`config.mk`:
```
export PLATFORM = asap7
export DESIGN_NAME = display7_window_scroller
export DESIGN_NICKNAME = d
export VERILOG_FILES = /design/src/rtl/display7_window_scroller.sv
export SDC_FILE = /design/constraint.sdc
export NUM_CORES = 1
export LEC_CHECK = 0
export ABC_CLOCK_PERIOD_IN_PS = 870
export CAP_MARGIN = 20
export CELL_PAD_IN_SITES_DETAIL_PLACEMENT = 1
export CELL_PAD_IN_SITES_GLOBAL_PLACEMENT = 2
export CORE_MARGIN = 1
export CORE_UTILIZATION = 44
export CORNER = BC
export CTS_CLUSTER_DIAMETER = 30
export DETAILED_ROUTE_END_ITERATION = 10
export DONT_BUFFER_PORTS = 1
export GPL_ROUTABILITY_DRIVEN = 0
export PLACE_DENSITY_LB_ADDON = 0.1
export SLEW_MARGIN = 20
export SYNTH_ARGS = -nofsm -noshare
export SYNTH_HDL_FRONTEND = slang
export SYNTH_SLANG_ARGS = --single-unit
```
`constraint.sdc`:
```
# times in ps, capacitances in fF
create_clock -name iCLK -period 870 [get_ports iCLK]
set_clock_uncertainty 5 [all_clocks]
set_input_delay 174 -clock iCLK [delete_from_list [all_inputs] [get_ports iCLK]]
set_output_delay 174 -clock iCLK [all_outputs]
set_load 1 [all_outputs]
```
`src/rtl/display7_window_scroller.sv`:
```
// Seven-segment window scroller: shows NUM_DIGITS hex nibbles of a wide debug value
// starting at a wrapping nibble offset, with manual, auto-scroll, hold and blink modes.
module display7_window_scroller #(
    parameter int DATA_W     = 64,
    parameter int NUM_DIGITS = 6,
    parameter int SCROLL_DIV = 25_000_000,
    parameter int BLINK_DIV  = 12_500_000,
    localparam int NIBBLES   = DATA_W / 4,
    localparam int SEL_W     = (NIBBLES > 1) ? $clog2(NIBBLES) : 1,
    localparam int SC_W      = $clog2(SCROLL_DIV),
    localparam int BL_W      = $clog2(BLINK_DIV)
) (
    input  logic                    iCLK,
    input  logic                    iRST,
    input  logic [DATA_W-1:0]       iOutput,
    input  logic [SEL_W-1:0]        iSelect,
    input  logic [1:0]              iMode,
    output logic [7*NUM_DIGITS-1:0] oHEX,
    output logic [SEL_W-1:0]        oWindow,
    output logic                    oStep
);

    typedef enum logic [1:0] {
        MODE_MANUAL = 2'b00,
        MODE_SCROLL = 2'b01,
        MODE_HOLD   = 2'b10,
        MODE_BLINK  = 2'b11
    } mode_e;

    mode_e                   mode_q, mode_d;
    logic [DATA_W-1:0]       data_q, data_d;
    logic [SEL_W-1:0]        offset_q, offset_d;
    logic [SC_W-1:0]         scroll_cnt_q, scroll_cnt_d;
    logic [BL_W-1:0]         blink_cnt_q, blink_cnt_d;
    logic                    blank_q, blank_d;
    logic                    step_q, step_d;
    logic [7*NUM_DIGITS-1:0] hex_q, hex_d;

    logic                    mode_chg;
    logic [SEL_W-1:0]        sel_wrapped;
    logic [SEL_W-1:0]        offset_inc;
    logic [7*NUM_DIGITS+6:0] hex_acc;
    logic [3:0]              nib;
    int                      idx;

    function automatic logic [6:0] seg7(input logic [3:0] v);
        logic [6:0] s;
        case (v)
            4'h0: s = 7'b1000000;
            4'h1: s = 7'b1111001;
            4'h2: s = 7'b0100100;
            4'h3: s = 7'b0110000;
            4'h4: s = 7'b0011001;
            4'h5: s = 7'b0010010;
            4'h6: s = 7'b0000010;
            4'h7: s = 7'b1111000;
            4'h8: s = 7'b0000000;
            4'h9: s = 7'b0010000;
            4'hA: s = 7'b0001000;
            4'hB: s = 7'b0000011;
            4'hC: s = 7'b1000110;
            4'hD: s = 7'b0100001;
            4'hE: s = 7'b0000110;
            default: s = 7'b0001110;
        endcase
        return s;
    endfunction

    always_comb begin
        mode_chg     = (iMode != mode_q);
        mode_d       = mode_e'(iMode);
        data_d       = iOutput;
        offset_d     = offset_q;
        scroll_cnt_d = '0;
        blink_cnt_d  = '0;
        blank_d      = 1'b0;
        step_d       = 1'b0;

        // Select values past the last nibble (non power-of-two widths) fold back once.
        sel_wrapped = ({1'b0, iSelect} >= (SEL_W+1)'(NIBBLES)) ? iSelect - SEL_W'(NIBBLES) : iSelect;
        offset_inc  = (offset_q == SEL_W'(NIBBLES-1)) ? '0 : offset_q + SEL_W'(1);

        case (mode_d)
            MODE_MANUAL: offset_d = sel_wrapped;
            MODE_SCROLL: begin
                if (!mode_chg) begin
                    if (scroll_cnt_q == SC_W'(SCROLL_DIV-1)) begin
                        offset_d = offset_inc;
                        step_d   = 1'b1;
                    end else begin
                        scroll_cnt_d = scroll_cnt_q + SC_W'(1);
                    end
                end
            end
            MODE_HOLD:   data_d = data_q;
            default: begin
                offset_d = sel_wrapped;
                if (!mode_chg) begin
                    if (blink_cnt_q == BL_W'(BLINK_DIV-1)) begin
                        blank_d = ~blank_q;
                    end else begin
                        blink_cnt_d = blink_cnt_q + BL_W'(1);
                        blank_d     = blank_q;
                    end
                end
            end
        endcase

        // Digits are shifted in from the top so digit 0 ends up in the lowest slot.
        hex_acc = '1;
        for (int k = 0; k < NUM_DIGITS; k++) begin
            idx = int'(offset_q) + k;
            if (idx >= NIBBLES) idx = idx - NIBBLES;
            nib     = 4'(data_q >> (4 * idx));
            hex_acc = {(blank_q ? 7'h7f : seg7(nib)), hex_acc[7*NUM_DIGITS+6:7]};
        end
        hex_d = hex_acc[7*NUM_DIGITS+6:7];
    end

    always_ff @(posedge iCLK) begin
        if (iRST) begin
            mode_q       <= MODE_MANUAL;
            data_q       <= '0;
            offset_q     <= '0;
            scroll_cnt_q <= '0;
            blink_cnt_q  <= '0;
            blank_q      <= 1'b0;
            step_q       <= 1'b0;
            hex_q        <= '1;
        end else begin
            mode_q       <= mode_d;
            data_q       <= data_d;
            offset_q     <= offset_d;
            scroll_cnt_q <= scroll_cnt_d;
            blink_cnt_q  <= blink_cnt_d;
            blank_q      <= blank_d;
            step_q       <= step_d;
            hex_q        <= hex_d;
        end
    end

    assign oHEX    = hex_q;
    assign oWindow = offset_q;
    assign oStep   = step_q;

endmodule
```
==> Word-level counts from Yosys, hierarchy flattened <==
Memories as Yosys holds them, arrays and structs flattened. A register that Yosys moved wholly into a read port is not among the register bits.
Cells that the tools add are included.
{ "totals": {"reg_bits": 121, "mem_bits_ro": 672, "input_bits": 72, "output_inout_bits": 47, "word_cells": 68, "n_memories": 6} }
{ "mem_list": {"columns": ["memory", "words", "width", "rd", "rd_clocked_by_memory_dff", "write_ports", "line_no", "rtl"], "rows": [
  ["(name not given)", 16, 7, 1, 1, 0, "48", "case (v)"],
  ["(name not given)", 16, 7, 1, 1, 0, "48", null],
  ["(name not given)", 16, 7, 1, 1, 0, "48", null],
  ["(name not given)", 16, 7, 1, 1, 0, "48", null],
  ["(name not given)", 16, 7, 1, 1, 0, "48", null],
  ["(name not given)", 16, 7, 1, 1, 0, "48", null]
]} }
{ "op_classes": {"n_addsub": 14, "magnitude_cmp": 6, "eq_ne": 8, "n_shift": 6, "mux": 11, "bitwise": 3, "n_reduce_logical": 7} }
{ "op_table": {"columns": ["cell", "n"], "rows": [
  ["64-bit by 32-bit right shift with 4-bit output", 6],
  ["30-bit two-way mux", 6],
  ["5-bit by 5-bit subtractor with 6-bit output (second input constant)", 5],
  ["25-bit by 1-bit adder with 25-bit output (second input constant)", 1],
  ["25-bit == test (second input constant)", 1],
  ["5-bit >= comparator (second input constant)", 5],
  ["24-bit by 1-bit adder with 24-bit output (second input constant)", 1],
  ["24-bit == test (second input constant)", 1],
  ["4-bit two-way mux", 3],
  ["4-bit by 2-bit adder with 5-bit output (second input constant)", 2],
  ["4-bit by 3-bit adder with 5-bit output (second input constant)", 2],
  ["4-bit one-hot mux with 2 select lines", 1],
  ["6-bit OR reduction", 1],
  ["4-bit by 5-bit subtractor with 6-bit output (second input constant)", 1],
  ["4-bit by 1-bit adder with 5-bit output (second input constant)", 1],
  ["4-bit by 5-bit >= comparator with 1-bit output (second input constant)", 1],
  ["5-bit OR reduction", 1],
  ["4-bit by 1-bit adder with 4-bit output (second input constant)", 1],
  ["4-bit == test (second input constant)", 1],
  ["2-bit != test (second input constant)", 2],
  ["4-bit OR reduction", 1],
  ["1-bit inverter", 3],
  ["3-bit AND reduction", 1],
  ["3-bit OR reduction", 1],
  ["6 further kinds", 6]
]} }

==> Logic depth before layout (Yosys ltp) <==
Gate-level depths: netlist (run 1).
{ "depth": {"word_depth": 5, "mapped_depth": 12, "mapped_depth_nobuf": 8} }

==> Worst setup path after synthesis (run 1) <==
Ideal clock, no wire load.
{ "synth_path": {"kind": "input to register", "startpoint": "input port iRST", "endpoint": "register blink_cnt_q[21]", "setup_ps": 15.2, "t_arrival_ps": 322.1, "required_time_ps": 849.8, "slack_ps": 527.7, "path_stages": 6, "path_cell_list": "INVx1 AND2x2 AND4x1 AND2x2 BUFx2 AND3x2"} }
{ "synth_between": {"elab_chain_len": 1} }
{ "synth_lines": {"columns": ["item", "line_no", "rtl"], "rows": [
  ["from (decl)", "14", "input logic iRST,"],
  ["6-bit OR reduction (no source line)", null, null],
  ["to (signal assigned)", "135", "blink_cnt_q <= blink_cnt_d;"],
  ["to (decl)", "34", "logic [BL_W-1:0] blink_cnt_q, blink_cnt_d;"]
]} }
No other way between the ends.
A chain may end at the register's enable or synchronous reset.

==> Worst setup path in the final report (run 1) <==
{ "layout_path": {"startpoint": "register offset_q[0], in the netlist oWindow[0]", "endpoint": "output port oWindow[0]"} }
{ "layout_lines": {"columns": ["item", "line_no", "rtl"], "rows": [
  ["from (decl)", "32", "logic [SEL_W-1:0] offset_q, offset_d;"],
  ["from (signal assigned)", "133", "offset_q <= offset_d;"],
  ["to (decl)", "19", "output logic [SEL_W-1:0] oWindow,"]
]} }
No word-level cell between the ends.

==> results of run 1 <==
==> power by group through the flow <==
stage / Combinational [µW] / Clock (µW) / Sequential [µW]
floorplan: 309 / 0 / 348
global placement: 327 / 0 / 359
detailed placement: 328 / 0 / 359
CTS: 328 / 274 / 350
global route: 344 / 282 / 352
finish: 328 / 269 / 349
==> cells in the mapped netlist <==
master and instances:
DFFHQNx1 163, INVx1 135, OA211x2 133, NAND2x1 127, OR3x1 110, BUFx2 89
AND3x1 67, AND2x2 61, AO21x1 57, OA21x2 53, NOR2x1 48, AO22x1 33
AO221x1 26, OR2x2 26, OR4x1 21, AOI21x1 16, XNOR2x2 15, OAI21x1 14
AND4x1 12, OR5x1 9, XOR2x2 9, MAJx2 6, AOI22x1 5, AO32x1 3
AOI221x1 3, AO211x2 2, AOI211x1 2, BUFx3 2, OA22x2 2, AND3x2 1
AO222x2 1, INVx2 1, NAND3x1 1, NOR3x1 1, OR3x2 1
==> sequential cells by signal, summed over array words and instances, names as in the netlist <==
register,flops
scroll_cnt_q,25
oWindow,4
blank_q,1
oHEX,42
mode_q,2
blink_cnt_q,24
data_q,64
oStep,1
==> cell families (layout without fill, tap and decap cells) <==
kind of cell / Yosys count / after routing / synth area share
buffers and inverters: 227 / 174 / 0.08494
xor gates and xnor gates: 24 / 24 / 0.02590
adders and majority gates: 6 / 6 / 0.005297
AOI/OAI and AO/OA: 350 / 350 / 0.2725
DFF: 163 / 163 / 0.3198
and+or+nand+nor: 485 / 485 / 0.2916
==> stage by stage <==
stage	power [µW]	worst slack, ps	hold slack [ps]
2_1_floorplan	657.5	527.7	38.71
3_3_place_gp	685.5	420.8	39.85
3_5_place_dp	687.0	417.1	40.33
4_1_cts	952.5	402.4	41.25
5_1_grt	977.7	390.2	42.77
6_report	946.7	408.3	41.09
==> area by class of cell <==
class                           count  area share
Sequential cell                   163      0.3116
Clock buffer                       20     0.02616
Timing Repair Buffer                6    0.003819
Tap cell                          134     0.02559
Inverter                          136     0.03905
Multi-Input combinational cell    865      0.5795
Clock inverter                     12     0.01432
==> worst paths after layout <==
path                            slack [ps]                        from                    endpoint
worst max-delay path                   408     oWindow[0]$_SDFFE_PP0P_                  oWindow[0]
worst min register to register          41  scroll_cnt_q[5]$_SDFF_PP0_  scroll_cnt_q[5]$_SDFF_PP0_
worst max register to register         413     oWindow[0]$_SDFFE_PP0P_         oHEX[10]$_SDFF_PP1_
worst min-delay path                    41  scroll_cnt_q[5]$_SDFF_PP0_  scroll_cnt_q[5]$_SDFF_PP0_
==> layer usage <==
layer,vias to the layer above,share of wire,wire length (µm),track usage
M1,4291,-,-,-
M2,6107,0.43,1548,0.2554
M3,472,0.46,1663,0.1999
M4,90,0.081,293,0.03218
M5,0,0.035,128,0.03199
M6,0,0,0,0
M7,-,0,0,0
==> cells in the final DEF (no fill, tap or decap), types with 2 or more instances in the layout <==
cell type / count
DFFHQNx1: 161
INVx1: 135
OA211x2: 133
NAND2x1: 127
OR3x1: 110
AND3x1: 67
AND2x2: 61
AO21x1: 57
OA21x2: 53
NOR2x1: 48
AO22x1: 33
OR2x2: 26
AO221x1: 26
OR4x1: 21
AOI21x1: 16
BUFx10: 16
XNOR2x2: 15
OAI21x1: 14
AND4x1: 12
OR5x1: 9
XOR2x2: 9
MAJx2: 6
AOI22x1: 5
BUFx3: 5
AO32x1: 3
AOI221x1: 3
INVx6: 3
AOI211x1: 2
AO211x2: 2
OA22x2: 2
CKINVDCx6p67: 2
CKINVDCx5p33: 2
INVx3: 2
INVx5: 2
==> summary.txt, run 1 <==
Run status
  • Outcome: finished, final reports clean

Drt
  • Vias/cell: a little over 8
  • Via total after detailed routing: 10960
  • DRT Pass-1 Iters: 6
  • Avg WL per Cell: 2.721 µm
  • Drc violations: 0
  • WL final: ~3600 µm
  • ANT nets after route: 0
  • Initial DRC Count: about 290

CTS
  • Later-pin clock latency in the skew report: between 60 and 70 ps
  • CTS tree: done
  • # clock sinks: 163
  • Clk slew on worst S/H paths: approximately 14 ps
  • Post-CTS Hold Buffers: 0
  • Clock buffer depth: 2
  • H-tree Lvls: 4
  • Post-CTS sizing: 0
  • Root Buffer: BUFx4
  • Setup Fix Bufs, Post-CTS: 0
  • TritonCTS Buffers: 17

Min path
  • Worst Hold Class: reg -> reg
  • Worst Hold Path Cells: 2

Floorplanning
  • Starting density of the core: 0.4489
  • Die Span Y: 20.38 µm
  • Core Rows: 67
  • Core Region: 331.2 µm²
  • Die ar.: 415.3 µm²
  • # IOs: 119
  • Die W: 20.38 µm

Setup path
  • Slowest Stage Delay on Critical Path: around 120 ps
  • CP Launch Type: flop
  • Critical path endpoint category: primary output
  • Worst Path Max Fanout: 48
  • Critical path type: reg -> out
  • CP arrival: about 280 ps
  • CP max-delay cell: INVx1
  • Number of cells on the worst reg-to-reg path: 8
  • Largest delay share family, worst path: buffers and inverters
  • Stages on the worst setup path: 1
  • Crit path cell chain: INVx1
  • Worst Path Required: 691 ps
  • CP bufs+invs: 1

STA
  • Relative slew margins: 0.3410
  • Final Setup Violations: 0
  • RSZ-0062 raised after global routing: no
  • Final period util: 0.5307
  • Slew @ Worst Pin: between 200 and 250 ps
  • Max-slew violation count: 0
  • Setup TNS: 0 ps
  • Fin crit period: 461.7 ps
  • Fin. Hold Viols: 0
  • Max frequency: around 2.2 GHz

Power and ir drop
  • Sw Ratio: 0.3409
  • Cell area power density: just over 6000 nW/µm²
  • NetSw: around 320 µW
  • Flop pwr share: 0.369
  • Internal: about 620 µW
  • VDD IR max: ~0.0018 V
  • Comb power frac: 0.346
  • Leak: ~0.095 µW
  • Clock power share: 0.285

Finish
  • Multi-input gate area: between 80 and 90 µm²
  • Post-Layout Cell Count: 1336
  • Area grow syn2layout: 2.727%
  • Nets: ~1300
  • Fraction of layout cells with a size suffix above 1: 0.2920
  • Antenna cells: 0
  • Final instance area: about 150 µm²
  • # fillers: 2204
  • Reg area: roughly 48 µm²
  • Utilization after layout: 0.4611

Flow run
  • Number of max-cap violations: 0

Yosys
  • Synthesized area per cell: between 0.1 and 0.15 µm²
  • Syn nets: 1327
  • Ranking of synthesized cells by area: DFFHQNx1 (32%), OA211x2 (10%), NAND2x1 (7.5%), OR3x1 (6.5%), BUFx2 (4.4%)
  • Syn Std Cell Area: between 100 and 150 µm²
  • Synth area leader: DFFHQNx1
  • Post-synthesis sequential area ratio: 0.3198
  • Post-synthesis cell count: roughly 1300
  • Netlist cell types: 35
  • Synth warn: 1
  • Number of synthesized register bits: around 160
  • Top cell type's share of synthesized area: 0.3198

Place
  • # port buffers: 0
  • Final HPWL DP: approximately 2700 µm
  • Post-DP Area: approximately 150 µm²
  • Placed cell count: about 1300

Global routing
  • Vias in the first global route: 10020
  • Total grt overflow: 0
  • Global Route Usage Sum: 0.1062
  • Largest net degree at the start of global routing: a little under 80
  • First-pass GRT wire length: around 5500 µm
Power figures use the tool's default switching activity.
==> run 2, diff against run 1 <==
--- a/config.mk
+++ b/config.mk
@@ -5,12 +5,12 @@
 export SDC_FILE = /design/constraint.sdc
 export NUM_CORES = 1
 export LEC_CHECK = 0
-export ABC_CLOCK_PERIOD_IN_PS = 870
+export ABC_CLOCK_PERIOD_IN_PS = 390
 export CAP_MARGIN = 20
 export CELL_PAD_IN_SITES_DETAIL_PLACEMENT = 1
 export CELL_PAD_IN_SITES_GLOBAL_PLACEMENT = 2
 export CORE_MARGIN = 1
-export CORE_UTILIZATION = 44
+export CORE_UTILIZATION = 37
 export CORNER = BC
 export CTS_CLUSTER_DIAMETER = 30
 export DETAILED_ROUTE_END_ITERATION = 10
==> constraint.sdc (replaced) <==
# times in ps, capacitances in fF
create_clock -name iCLK -period 390 [get_ports iCLK]
set_clock_uncertainty 5 [all_clocks]
set_input_delay 78 -clock iCLK [delete_from_list [all_inputs] [get_ports iCLK]]
set_output_delay 78 -clock iCLK [all_outputs]
set_load 1 [all_outputs]
==> run 2 against run 1 <==
Effect of this change:
- combinational power is 130% higher
- utilization is 7.1 points lower
- final cell count increased by 1.9%
- wire length up 7.0%
- sequential power grew 120%
- die area rose by 17%
- via count decreased by 0.49%
- sequential cell count did not move
- design area grew 0.60%
- largest power group unchanged
==> summary.txt, run 2 (synthesis results as in run 1) <==
Floorplanning
  • # IOs: 119 (unchanged)
  • Die ar.: 485.9 µm² (+17%)
  • Starting density of the core: 0.3775 (-0.07141)
  • Core Rows: 73 (+9.0%)
  • Core Region: 393.8 µm² (+19%)
  • Die Span Y: 22.04 µm (+8.2%)
  • Die W: 22.04 µm (+8.2%)

Setup path
  • R2R setup slack: 62 ps (-351 ps)
  • Setup crit start: oWindow[1]$_SDFFE_PP0P_
  • Largest delay share family, worst path: simple AND/OR/NAND/NOR gates
  • Critical path endpoint category: flop
  • Worst Setup EP: oHEX[38]$_SDFF_PP1_
  • CP bufs+invs: 2 (+1)
  • Number of cells on the worst reg-to-reg path: 9 (+1)
  • Reg-to-reg endpoint: oHEX[38]$_SDFF_PP1_
  • Crit path cell chain: BUFx3 > NAND2x1 > OA211x2 > OR4x1 > AND2x2 > AND3x1 > INVx1 > OA211x2 > OR3x1
  • Critical path type: reg -> reg
  • CP Launch Type: flop
  • Cell mode on critical path: OA211x2
  • Worst Path Required: 452 ps (-239 ps)
  • R2r startpoint: oWindow[1]$_SDFFE_PP0P_
  • Slowest Stage Delay on Critical Path: 69 ps (-50 ps)
  • Stages on the worst setup path: 9 (+8)
  • CP arrival: 390 ps (+107 ps)
  • CP max-delay cell: DFFHQNx3
  • Worst Path Max Fanout: 39 (-19%)

CTS
  • Setup Fix Bufs, Post-CTS: 0 (unchanged)
  • Later-pin clock latency in the skew report: 70 ps (+3 ps)
  • H-tree Lvls: 4 (unchanged)
  • CTS tree: done
  • Clock buffer depth: 2 (unchanged)
  • # clock sinks: 163 (unchanged)
  • Clk slew on worst S/H paths: 13 ps (about the same)
  • Post-CTS sizing: 0 (unchanged)
  • Post-CTS Hold Buffers: 0 (unchanged)
  • Root Buffer: BUFx4
  • TritonCTS Buffers: 17 (unchanged)

Power and ir drop
  • VDD IR max: 0.003417 V (+92%)
  • Leak: 0.09640 µW (+1.4%)
  • Final total power: 2106 µW (+120%)
  • Cell area power density: 13710 nW/µm² (+120%)

STA
  • Setup TNS: 0 ps (unchanged)
  • Relative slew margins: 0.3416 (+0.0006410)
  • Max frequency: ~3 GHz
  • RSZ-0062 raised after global routing: no
  • Max-slew violation count: 0 (unchanged)
  • Slew @ Worst Pin: 210.7 ps (-0.2051 ps)
  • Fin. Hold Viols: 0 (unchanged)
  • Fin crit period: about 330 ps
  • Final period util: 0.8416
  • Final Setup Violations: 0 (unchanged)

Drt
  • Avg WL per Cell: 2.857 µm (+5.0%)
  • Drc violations: 0 (unchanged)
  • Vias/cell: 8.007 (-2.4%)
  • WL final: 3891 µm (+7.0%)
  • Via total after detailed routing: 10910 (-0.49%)
  • Initial DRC Count: 307 (+4.8%)
  • ANT nets after route: 0 (unchanged)
  • DRT Pass-1 Iters: 4 (-2)

Finish
  • Antenna cells: 0 (unchanged)
  • Commonest non-fill, non-tap cell in the layout: DFFHQNx1
  • Max reg flops: 64 (unchanged)
  • Utilization after layout: 0.3901 (-0.07102)
  • Fraction of layout cells with a size suffix above 1: 0.3002 (+0.008151)
  • Commonest non-fill, non-tap cells in the layout: DFFHQNx1 (161), INVx1 (135), OA211x2 (133)
  • Largest register by flop count: data_q
  • Final instance area: 153.6 µm² (+0.60%)
  • # fillers: 2416 (+9.6%)
  • Area grow syn2layout: 3.345%
  • Nets: 1275 (+1.1%)

Run status
  • Outcome: finished, final reports clean

Min path
  • Min-delay src: iMode[1]
  • Worst Hold Path Cells: 1 (-1)
  • Worst Hold Class: in -> reg

Global routing
  • Total grt overflow: 0 (unchanged)
  • Largest net degree at the start of global routing: 67 (-13%)
  • Vias in the first global route: 10110 (+0.90%)
  • First-pass GRT wire length: 5875 µm (+6.3%)
  • Global Route Usage Sum: 0.09752 (-0.008727)

Place
  • Post-DP Area: 148.3 µm² (+1.2%)
  • # port buffers: 0 (unchanged)
  • Final HPWL DP: 2934 µm (+10%)

Flow run
  • Number of max-cap violations: 0 (unchanged)
run 2: cell count changes in the layout (fill, tap and decap cells not counted):
cell / previous run / this run
BUFx12: 0 / 2
CKINVDCx6p67: 2 / 0
BUFx3: 5 / 16
INVx5: 2 / 4
BUFx24: 1 / 0
CKINVDCx5p33: 2 / 1
INVx6: 3 / 2
BUFx6f: 1 / 4
INVx3: 2 / 3
run 2: area by class of cell:
cell class | count | area (µm²) | share of cell area
Inverter | 136 | 5.963 | 0.03882
Sequential cell | 163 | 47.57 | 0.3097
Clock buffer | 21 | 4.024 | 0.02620
Timing Repair Buffer | 20 | 1.983 | 0.01291
Tap cell | 146 | 4.257 | 0.02771
Multi-Input combinational cell | 865 | 88.49 | 0.5760
Clock inverter | 11 | 1.327 | 0.008637
run 2: routing by layer:
metal  global-route usage  vias to the layer above  part of all wire  routed length [µm]
M7                      0                        -                 0                   0
M1                      -                     4319                 -                   -
M5                0.02327                        0             0.029                 113
M2                 0.2306                     6069              0.43                1682
M6                      0                        0                 0                   0
M4                0.04102                       90             0.084                 326
M3                 0.1827                      428              0.45                1767
run 2: how the worst min path moves through the flow:
| stage | end | slack [ps] |
|---|---|---|
| CTS | mode_q[1]$_SDFF_PP0_ | 4 |
| global route | mode_q[1]$_SDFF_PP0_ | 1 |
| detailed placement | scroll_cnt_q[4]$_SDFF_PP0_ | 40 |
| finish | mode_q[1]$_SDFF_PP0_ | 8 |
| floorplan | blink_cnt_q[4]$_SDFF_PP0_ | 39 |
| global placement | scroll_cnt_q[5]$_SDFF_PP0_ | 40 |
run 2: per-stage QoR:
stage | setup WS [ps] | hold slack [ps] | std cells
floorplan | 79.77 | 38.71 | 1255
global placement | 66.56 | 39.96 | 1330
detailed placement | 63.38 | 39.82 | 1330
CTS | 65.46 | 4.185 | 1362
global route | 54.96 | 1.050 | 1362
finish | 61.76 | 7.555 | 1362
run 2: power by group:
part,total [µW],internal (µW),switching (µW)
logic,753,353,401
clock network,588,310,279
registers,765,728,37.3
total,2110,1390,716
